[config.mk]
export PLATFORM = ihp-sg13g2
export DESIGN_NAME = wb_arbiter2
export DESIGN_NICKNAME = d
export VERILOG_FILES = /design/src/rtl/wb_arbiter2.sv
export SDC_FILE = /design/constraint.sdc
export NUM_CORES = 1
export LEC_CHECK = 0
export ABC_CLOCK_PERIOD_IN_PS = 1100
export BUFFER_PORTS_ARGS = -buffer_cell sg13g2_buf_4
export CORE_ASPECT_RATIO = 1.4
export CORE_MARGIN = 22
export CORE_UTILIZATION = 46
export DETAILED_ROUTE_END_ITERATION = 12
export PLACE_DENSITY = 0.83
export SYNTH_ARGS = -nofsm -noshare
export SYNTH_HDL_FRONTEND = slang
export SYNTH_SLANG_ARGS = --single-unit
[constraint.sdc]
create_clock -name clk -period 1.1 [get_ports clk]
set_input_delay 0.055 -clock clk [delete_from_list [all_inputs] [get_ports clk]]
set_output_delay 0.055 -clock clk [all_outputs]
set_load 0.01 [all_outputs]
[src/rtl/wb_arbiter2.sv]
// Two-master Wishbone-classic arbiter in front of a single slave port.
// Registers the winning request, holds the grant until ack, and kills hung cycles with a timeout.
module wb_arbiter2 #(
  parameter int AW        = 15,
  parameter int DW        = 32,
  parameter int TOW       = 6,
  parameter bit FIXED_PRI = 1'b0
) (
  input  logic          clk,
  input  logic          rst_n,
  input  logic [AW-1:0] m0_adr_i,
  input  logic [DW-1:0] m0_dat_i,
  input  logic          m0_we_i,
  input  logic          m0_stb_i,
  output logic [DW-1:0] m0_dat_o,
  output logic          m0_ack_o,
  input  logic [AW-1:0] m1_adr_i,
  input  logic [DW-1:0] m1_dat_i,
  input  logic          m1_we_i,
  input  logic          m1_stb_i,
  output logic [DW-1:0] m1_dat_o,
  output logic          m1_ack_o,
  output logic [AW-1:0] s_adr_o,
  output logic [DW-1:0] s_dat_o,
  output logic          s_we_o,
  output logic          s_stb_o,
  input  logic [DW-1:0] s_dat_i,
  input  logic          s_ack_i,
  output logic          grant_o,
  output logic          tmo_o
);

  typedef enum logic {IDLE, BUSY} state_t;

  // Counter starts at 0 in the first BUSY cycle, so this value marks the 2**TOW-1'th BUSY cycle.
  localparam logic [TOW-1:0] CNT_LAST = {TOW{1'b1}} - TOW'(1);

  state_t          state, state_nxt;
  logic [TOW-1:0]  cnt;
  logic            win, start, gnt_stb, tmo_hit, done, ack_any;
  logic [DW-1:0]   rdata;

  always_comb begin
    state_nxt = state;
    win       = grant_o;
    start     = 1'b0;
    done      = 1'b0;
    gnt_stb   = grant_o ? m1_stb_i : m0_stb_i;
    tmo_hit   = (cnt == CNT_LAST);
    case (state)
      IDLE: begin
        if (m0_stb_i && m1_stb_i) win = FIXED_PRI ? 1'b0 : ~grant_o;
        else                      win = m1_stb_i;
        start = m0_stb_i | m1_stb_i;
        if (start) state_nxt = BUSY;
      end
      BUSY: begin
        done = s_ack_i | tmo_hit | ~gnt_stb;
        if (done) state_nxt = IDLE;
      end
      default: state_nxt = IDLE;
    endcase

    // A real ack wins over a coincident timeout; reset suppresses any completion.
    ack_any  = rst_n && (state == BUSY) && (s_ack_i || tmo_hit);
    tmo_o    = rst_n && (state == BUSY) && tmo_hit && !s_ack_i;
    rdata    = s_ack_i ? s_dat_i : '1;
    m0_ack_o = ack_any & ~grant_o;
    m1_ack_o = ack_any & grant_o;
    m0_dat_o = m0_ack_o ? rdata : '0;
    m1_dat_o = m1_ack_o ? rdata : '0;
  end

  always_ff @(posedge clk) begin
    if (!rst_n) begin
      state   <= IDLE;
      s_stb_o <= 1'b0;
      s_we_o  <= 1'b0;
      s_adr_o <= '0;
      s_dat_o <= '0;
      grant_o <= 1'b1;
      cnt     <= '0;
    end else begin
      state <= state_nxt;
      if (start) begin
        grant_o <= win;
        s_stb_o <= 1'b1;
        cnt     <= '0;
        s_adr_o <= win ? m1_adr_i : m0_adr_i;
        s_dat_o <= win ? m1_dat_i : m0_dat_i;
        s_we_o  <= win ? m1_we_i  : m0_we_i;
      end
      if (state == BUSY) begin
        cnt <= cnt + TOW'(1);
        if (done) begin
          s_stb_o <= 1'b0;
          s_we_o  <= 1'b0;
        end
      end
    end
  end

endmodule

After elaboration in Yosys (flattened, before gate mapping)

Index checks and enable logic that the tools add are counted.

Add/subtract/negate cells: 1
Eq/ne operators: 1
Mux-type cells: 22
Bitwise operators: 8
Reduce and logical (&&, ||, !) cells: 8

Operators by type and width:

| cell                | number |
|---|---|
| $mux 32             | 4 |
| $mux 15             | 1 |
| $mux 1              | 14 |
| $mux 6              | 2 |
| $add 6x1->6 const B | 1 |
| $eq 6x6->1 const B  | 1 |
| $logic_and 1x1->1   | 5 |
| $not 1->1           | 3 |
| $or 1x1->1          | 3 |
| $and 1x1->1         | 2 |
| $pmux 1 s2          | 1 |
| $reduce_bool 2->1   | 1 |
| $logic_not 1->1     | 1 |
| $logic_or 1x1->1    | 1 |

Flip-flop bits (word level): 57
Input bits: 133
Output and inout port bits: 117
Word-level logic and storage cells: 47

Depth between registers and ports, before layout

Gate-level depths: netlist (run 1).

Depth after elaboration: 7
Gate-level depth with buffers: 7
Depth with buffers taken out: 4

Least setup slack after synthesis (run 1)

No wires, ideal clock.

Path kind: reg2reg
From: reg grant_o
To: reg s_adr_o[0]
Library setup time: 0.125 ns
Data arrival time: 0.814 ns
Required time: 0.975 ns
Setup slack: 0.161 ns
Cell stages (with the launch flop): 7
Clock period less this slack: 0.939 ns
Path through: dfrbpq_1 > nand2_1 > buf_2 > buf_2 > a21o_1 > o21ai_1 > a21oi_1

Word-level cells in the longest chain between the ends: 4

Ends and longest elaborated chain:

| element                  | line | RTL |
|---|---|---|
| start: declaration       | 29   | `output logic grant_o,` |
| start signal: assignment | 86   | `grant_o <= win;` |
| $not 1->1                | 52   | `if (m0_stb_i && m1_stb_i) win = FIXED_PRI ? 1'b0 : ~grant_o;` |
| $mux 1                   | 52   |  |
| $mux 1 *                 | 50   | `case (state)` |
| $mux 15 *                | 89   | `s_adr_o <= win ? m1_adr_i : m0_adr_i;` |
| end signal: assignment   | 89   |  |
| end: declaration         | 23   | `output logic [AW-1:0] s_adr_o,` |

Mark *: on every way between the ends. The rest lies on a longest branch, timed or not.
A chain may end at the register's enable or synchronous reset.

Worst setup path after layout (run 1)

From: reg cnt[0]
To: out m0_dat_o[28]

Word-level cells in the longest chain between the ends: 5

Ends and longest elaborated chain:

| element                  | line | RTL |
|---|---|---|
| start: declaration       | 39   | `logic [TOW-1:0] cnt;` |
| start signal: assignment | 94   | `cnt <= cnt + TOW'(1);` |
| $eq 6x6->1               | 49   | `tmo_hit = (cnt == CNT_LAST);` |
| $logic_or 1x1->1         | 65   | `ack_any = rst_n && (state == BUSY) && (s_ack_i \|\| tmo_hit);` |
| $logic_and 1x1->1        | 65   |  |
| $and 1x1->1              | 68   | `m0_ack_o = ack_any & ~grant_o;` |
| $mux 32                  | 70   | `m0_dat_o = m0_ack_o ? rdata : '0;` |
| end: declaration         | 15   | `output logic [DW-1:0] m0_dat_o,` |

Every way passes these cells.

==> impl_metrics.env, run 1 <==
export IMPL_outcome="finished, violations left"
export IMPL_drt_iter0_markers=504
export IMPL_reg2reg_slack_ns=0.05
export IMPL_syn2layout_area_growth_pct=92.6
export IMPL_final_period_utilization_pct=119
export IMPL_path_clk_slew_ns=0.03
export IMPL_synth_area_sq_um=6690
export IMPL_antennaDiodeCount=0
export IMPL_register_area_sq_um=2810
export IMPL_yosys_area_top_type="dfrbpq_1"
export IMPL_grt_use_metal2_pct=37.8
export IMPL_ys_seq_area_share_pct=41.7
export IMPL_ys_flop_type="dfrbpq_1"
export IMPL_synth_seq_cells=57
export IMPL_fp_dieArea_sq_um=27200
export IMPL_p_per_area_nw_per_um2=601
export IMPL_ios=250
export IMPL_synth_area_leaders="dfrbpq_1 (42%), o21ai_1 (13%), a21o_1 (8.9%), nor2_1 (8.7%), a21oi_1 (7.5%)"
export IMPL_yosysTopAreaCellShare_pct=41.7
export IMPL_power_w=0.00774
export IMPL_setup_viol=67
export IMPL_die_w_um=146
export IMPL_slew_viol_final=0
export IMPL_setup_worst_path_end="m0_dat_o[28]"
export IMPL_clk_latency_ns=0.29
export IMPL_dp_cells=786
export IMPL_clkSinkCount=57
export IMPL_fin_ws_ns=-0.211
export IMPL_grt_pass1_vias=4803
export IMPL_p_sw_share_pct=21.5
export IMPL_multi_input_area_sq_um=3600
export IMPL_crit_type="flip-flop to output pin"
export IMPL_routedWlPerCell_um=32.5
export IMPL_gp_congestion=0.633
export IMPL_coreArea_sq_um=14200
export IMPL_busiest_layer="Metal2"
export IMPL_ant_nets=0
export IMPL_p_clk_share_pct=39.3
export IMPL_well_tap_count=0
export IMPL_port_buffers=249
export IMPL_drive_gt1_share_pct=49.2
export IMPL_cp_max_fo=8
export IMPL_grt_first_pass_wirelength_mm=38.1
export IMPL_power_frac_comb_pct=19.6
export IMPL_htree_levels=4
export IMPL_cts_tree="done"
export IMPL_synthCells=450
export IMPL_violations="max-fanout violations, negative setup slack"
export IMPL_tightestPinTransition_ns=0.262
export IMPL_instances_no_fill=851
export IMPL_antenna_found_initial=0
export IMPL_leakagePower_nw=260
export IMPL_final_nets=979
export IMPL_seq_power_share_pct=41.1
export IMPL_grt_overflow=0
export IMPL_critical_path_startpoint="cnt[0]"
export IMPL_final_util_pct=90.5
export IMPL_ys_warn_count=1
export IMPL_ir_drop_mv=10.2
export IMPL_worstSetupStartpointType="flip-flop"
export IMPL_die_h_um=187
export IMPL_internal_power_w=0.00608
export IMPL_grt_max_degree=17
export IMPL_min_path_type="input port to flip-flop"
export IMPL_drt_wl_total_mm=27.7
export IMPL_metal3_usage_pct=16.7
export IMPL_drc=0
export IMPL_place_ws_ns=-0.0188
export IMPL_nFillCells=394
export IMPL_ctsLongestPathBuffers=2
export IMPL_rsz0062_at_grt="true"
export IMPL_hold_viol=0
export IMPL_grt_usage_pct=13.1
export IMPL_max_freq_mhz=763
export IMPL_reg2reg_depth=6
export IMPL_arrival_ns=1.26
export IMPL_root_buffer="buf_8"
export IMPL_finalCriticalPeriod_ns=1.31
export IMPL_crit_required_ns=1.04
export IMPL_first_pass_iters=4
export IMPL_drv_fanout=1
export IMPL_fin_tns_setup_ns=-10.43
export IMPL_r2r_end="s_we_o"
export IMPL_initial_utilization_pct=47.0
export IMPL_slew_headroom_pct=89.5
export IMPL_cts_buffers=17
export IMPL_p_sw_w=0.00167
export IMPL_rows=37
export IMPL_cap_violations=0
export IMPL_use_metal4_pct=1.10
export IMPL_syn_avg_cell_area_sq_um=14.9
export IMPL_vias_per_cell=5.91
export IMPL_vias=5026
export IMPL_end_kind="output pin"
export IMPL_r2r_start="cnt[3]"
export IMPL_skew_ns=0.00548
export IMPL_hpwlAfterDp_mm=19.5
export IMPL_synth_distinct_cells=27
-- critical path: stages, from the launching register on --
cell	delay, ns
dfrbpq_2	0.20
nand3b_1	0.14
nor3_2	0.15
buf_2	0.13
buf_8	0.09
a21oi_2	0.05
nor2_2	0.10
buf_4	0.12
-- per-layer routing --
metal   vias to the layer above  wire length (um)
Metal2                     2404             15800
Metal3                      261             10000
Metal5                        -                 5
Metal1                     2359                 -
Metal4                        2              1820
-- sequential cells by signal, indices dropped and copies added, names as in the netlist --
register / cells
s_adr_o: 15
s_we_o: 1
s_dat_o: 32
s_stb_o: 1
state: 1
cnt: 6
grant_o: 1
-- worst min-delay path by stage --
stage / end / startpoint / cells past startpoint
global route: s_dat_o[9] / m1_dat_i[9] / 3
detailed placement: s_adr_o[7] / m1_adr_i[7] / 3
CTS: s_adr_o[13] / m1_adr_i[13] / 3
finish: s_dat_o[20] / m1_dat_i[20] / 3
global placement: s_dat_o[1] / m1_dat_i[1] / 3
floorplan: state / m0_stb_i / 2
-- final cells by class --
type                       instances  area share [%]
clock buffer                      17            5.82
clock inverter                     7           0.296
inverter                           2          0.0845
multi-input combinational        341            27.9
sequential                        57            21.8
tie                               57            3.21
timing repair buffer             370            40.9
-- power by group through the flow --
stage	combinational, W	sequential [W]	clock, W
final	0.00152	0.00318	0.00304
after global routing	0.00162	0.00320	0.00314
after CTS	0.00144	0.00318	0.00302
after detailed placement	0.00132	0.00319	0
after global placement	0.00129	0.00318	0
after floorplan	0.000517	0.00321	0
-- synthesized netlist by cell type, drive strengths merged (2+ instances only) --
cell type / count
o21ai: 97
a21oi: 84
nor2: 80
dfrbpq: 57
buf: 49
a21o: 47
nand2: 7
nor3: 4
nand2b: 3
nand3: 3
nand3b: 3
nor2b: 3
or2: 3
inv: 2
mux2: 2
-- cells by family after synthesis --
group	share of synthesized area [%]
mux	0.542
xor+xnor	0.217
buf+inv	8.60
simple gates	12.8
flops	41.7
compound gates	36.0
other cells	0.108
-- cell usage in the layout (no fill, tap or decap), types with 7 or more instances in the layout --
| master | n |
|---|---|
| tiehi | 57 |
| inv_1 | 9 |
| nor2_1 | 11 |
| a21oi_2 | 32 |
| dlygate4sd3_1 | 25 |
| dfrbpq_1 | 50 |
| buf_1 | 59 |
| a21o_1 | 47 |
| buf_4 | 231 |
| nor2_2 | 69 |
| buf_16 | 18 |
| o21ai_1 | 97 |
| buf_2 | 18 |
| a21oi_1 | 52 |
| dfrbpq_2 | 7 |
| buf_8 | 36 |
-- through the flow --
step / hold WS (ns) / area, sq um
2_1_floorplan: 0.207 / 7100
5_1_grt: -0.0000171 / 12900
3_3_place_gp: 0.280 / 10900
3_5_place_dp: 0.290 / 10900
6_report: 0.0109 / 12900
4_1_cts: 0.0000207 / 12600
-- what timing repair did --
item	in CTS	in global routing
cloned	0	0
setup endpoints to repair	71	85
hold buffers	24	1
pin swaps	35	18
endpoints found under the hold margin	24	1
setup buffers	14	5
gates resized for setup	101	36
(Power assumes the default switching activity.)
==> inputs of run 2 (changes only) <==
Settings changed: CELL_PAD_IN_SITES_DETAIL_PLACEMENT set to 0, CELL_PAD_IN_SITES_GLOBAL_PLACEMENT set to 2, CORE_UTILIZATION 46 to 26, PLACE_DENSITY 0.83 to unset, PLACE_DENSITY_LB_ADDON set to 0.1, RECOVER_POWER set to 25.
==> run 2 against run 1 <==
- the run still ends with max-fanout violations, negative setup slack unresolved
- fmax grew 4.8%
- non-clock buffer count increased by 14
- sequential power is essentially flat
==> impl_metrics.env, run 2 (synthesized netlist as in run 1, its figures left out) <==
export IMPL_outcome="finished, violations left"
export IMPL_violations="max-fanout violations, negative setup slack"
export IMPL_vias=4468
export IMPL_fp_dieArea_sq_um=42000
export IMPL_clkSinkCount=57
export IMPL_grt_usage_pct=7.74
export IMPL_skew_ns=0.00572
export IMPL_first_pass_iters=4
export IMPL_grt_first_pass_wirelength_mm=35.6
export IMPL_coreArea_sq_um=25600
export IMPL_ios=250
export IMPL_power_frac_comb_pct=19.4
export IMPL_ctsLongestPathBuffers=2
export IMPL_final_util_pct=50.8
export IMPL_largest_reg_flops=32
export IMPL_drc=0
export IMPL_final_cell_area_sq_um=13000
export IMPL_placed_area_sq_um=11000
export IMPL_path_clk_slew_ns=0.03
export IMPL_root_buffer="buf_8"
export IMPL_grt_overflow=0
export IMPL_clk_latency_ns=0.29
export IMPL_vias_per_cell=5.17
export IMPL_die_h_um=234
export IMPL_max_freq_mhz=799
export IMPL_drive_gt1_share_pct=45.8
export IMPL_grt_pass1_vias=4843
export IMPL_ir_drop_mv=11.7
export IMPL_rsz0062_at_grt="true"
export IMPL_ant_nets=0
export IMPL_hold_viol=0
export IMPL_cp_max_fo=8
export IMPL_whs_ns=0.0122
export IMPL_min_path_type="input port to flip-flop"
export IMPL_largest_register="s_dat_o"
export IMPL_cap_violations=0
export IMPL_p_sw_share_pct=20.8
export IMPL_drv_fanout=1
export IMPL_internal_power_w=0.00608
export IMPL_cts_buffers=17
export IMPL_drt_wl_total_mm=24.7
export IMPL_p_per_area_nw_per_um2=590
export IMPL_antenna_found_initial=0
export IMPL_port_buffers=249
export IMPL_rows=50
export IMPL_antennaDiodeCount=0
export IMPL_well_tap_count=0
export IMPL_end_kind="output pin"
export IMPL_final_nets=993
export IMPL_finalCriticalPeriod_ns=1.25
export IMPL_htree_levels=4
export IMPL_slew_viol_final=0
export IMPL_seq_power_share_pct=41.3
export IMPL_cp_top_family="simple AND/OR/NAND/NOR gates"
export IMPL_crit_required_ns=1.04
export IMPL_mostFrequentLayoutCell="buf_4"
export IMPL_cpPeakStageDelay_ns=0.19
export IMPL_die_w_um=180
export IMPL_path_buf_inv=3
export IMPL_slew_headroom_pct=89.2
export IMPL_arrival_ns=1.20
export IMPL_cp_cell_sequence="nand3_1 -> nor3_2 -> buf_8 -> buf_8 -> a21oi_2 -> nor2_2 -> buf_4"
export IMPL_slowest_stage="dfrbpq_2"
export IMPL_crit_type="flip-flop to output pin"
export IMPL_gp_congestion=0.583
export IMPL_reg_top3="s_dat_o (32), s_adr_o (15), cnt (6)"
export IMPL_fin_tns_setup_ns=-7.62
export IMPL_cts_tree="done"
export IMPL_worstSetupStartpointType="flip-flop"
export IMPL_tightestPinTransition_ns=0.271
export IMPL_syn2layout_area_growth_pct=94.4
export IMPL_grt_max_degree=17
export IMPL_hpwlAfterDp_mm=20.6
export IMPL_instances_no_fill=865
export IMPL_p_clk_share_pct=39.4
export IMPL_routedWlPerCell_um=28.6
export IMPL_final_period_utilization_pct=114
export IMPL_cp_common_cell="buf_8"
export IMPL_p_sw_w=0.00160
export IMPL_drt_iter0_markers=196
export IMPL_initial_utilization_pct=26.1
export IMPL_dp_cells=801
export IMPL_leakagePower_nw=920
export IMPL_setup_viol=66
export IMPL_final_cell_mix="buf_4 (207), o21ai_1 (97), buf_1 (80), nor2_2 (67), tiehi (57)"
export IMPL_fin_ws_ns=-0.151
-- run 2: changes by cell type in the layout (fill, tap and decap cells not counted) --
cell	delta
buf_1	+21
buf_2	-1
buf_4	-24
buf_8	+7
dfrbpq_1	+2
dfrbpq_2	-2
dlygate4sd2_1	+3
dlygate4sd3_1	+8
nor2_1	+2
nor2_2	-2
nor2b_1	+1
nor2b_2	-1
-- run 2: power by group through the flow --
stage	sequential (W)	clock, W	combinational [W]
after global placement	0.00319	0	0.00138
after floorplan	0.00321	0	0.000517
after CTS	0.00317	0.00307	0.00153
after global routing	0.00319	0.00316	0.00162
final	0.00317	0.00302	0.00149
after detailed placement	0.00320	0	0.00138
-- run 2: worst paths after layout --
path / cells past startpoint / to / startpoint / slack [ns]
worst min register to register: 2 / s_stb_o / s_stb_o / 0.31
worst max register to register: 6 / s_dat_o[23] / grant_o / 0.10
worst min-delay path: 3 / s_adr_o[6] / m1_adr_i[6] / 0.01
worst max-delay path: 7 / m0_dat_o[17] / cnt[3] / -0.15
-- run 2: metrics by stage --
step                worst slack (ns)  power [W]
finish                        -0.151    0.00767
CTS                           -0.176    0.00777
detailed placement            0.0194    0.00458
global placement              0.0190    0.00456
global route                  -0.242    0.00796
floorplan                      0.161    0.00373
-- run 2: area by class of cell --
type	instances	area [sq um]
tie	57	414
multi-input combinational	341	3590
inverter	2	10.9
sequential	57	2800
clock inverter	7	38.1
timing repair buffer	384	5400
clock buffer	17	749
fill	1490	12600
-- run 2: what timing repair did --
action / in CTS / in global routing
setup buffers: 7 / 1
hold buffers: 32 / 1
endpoints found under the hold margin: 31 / 1
pin swaps: 28 / 14
setup endpoints to repair: 66 / 109
gates resized for setup: 111 / 32
-- run 2: metal layers --
layer	track usage [%]	vias up	routed length, um
Metal4	0	0	153
Metal5	0	-	0
Metal1	-	2383	-
Metal2	18.2	2045	12700
Metal3	13.2	40	11900
-- run 2: worst register-to-register path, stage by stage (launching register included) --
cell      delay (ns)
dfrbpq_2        0.19
nand2_2         0.05
buf_1           0.17
buf_2           0.17
a21o_1          0.12
o21ai_1         0.08
a21oi_1         0.09
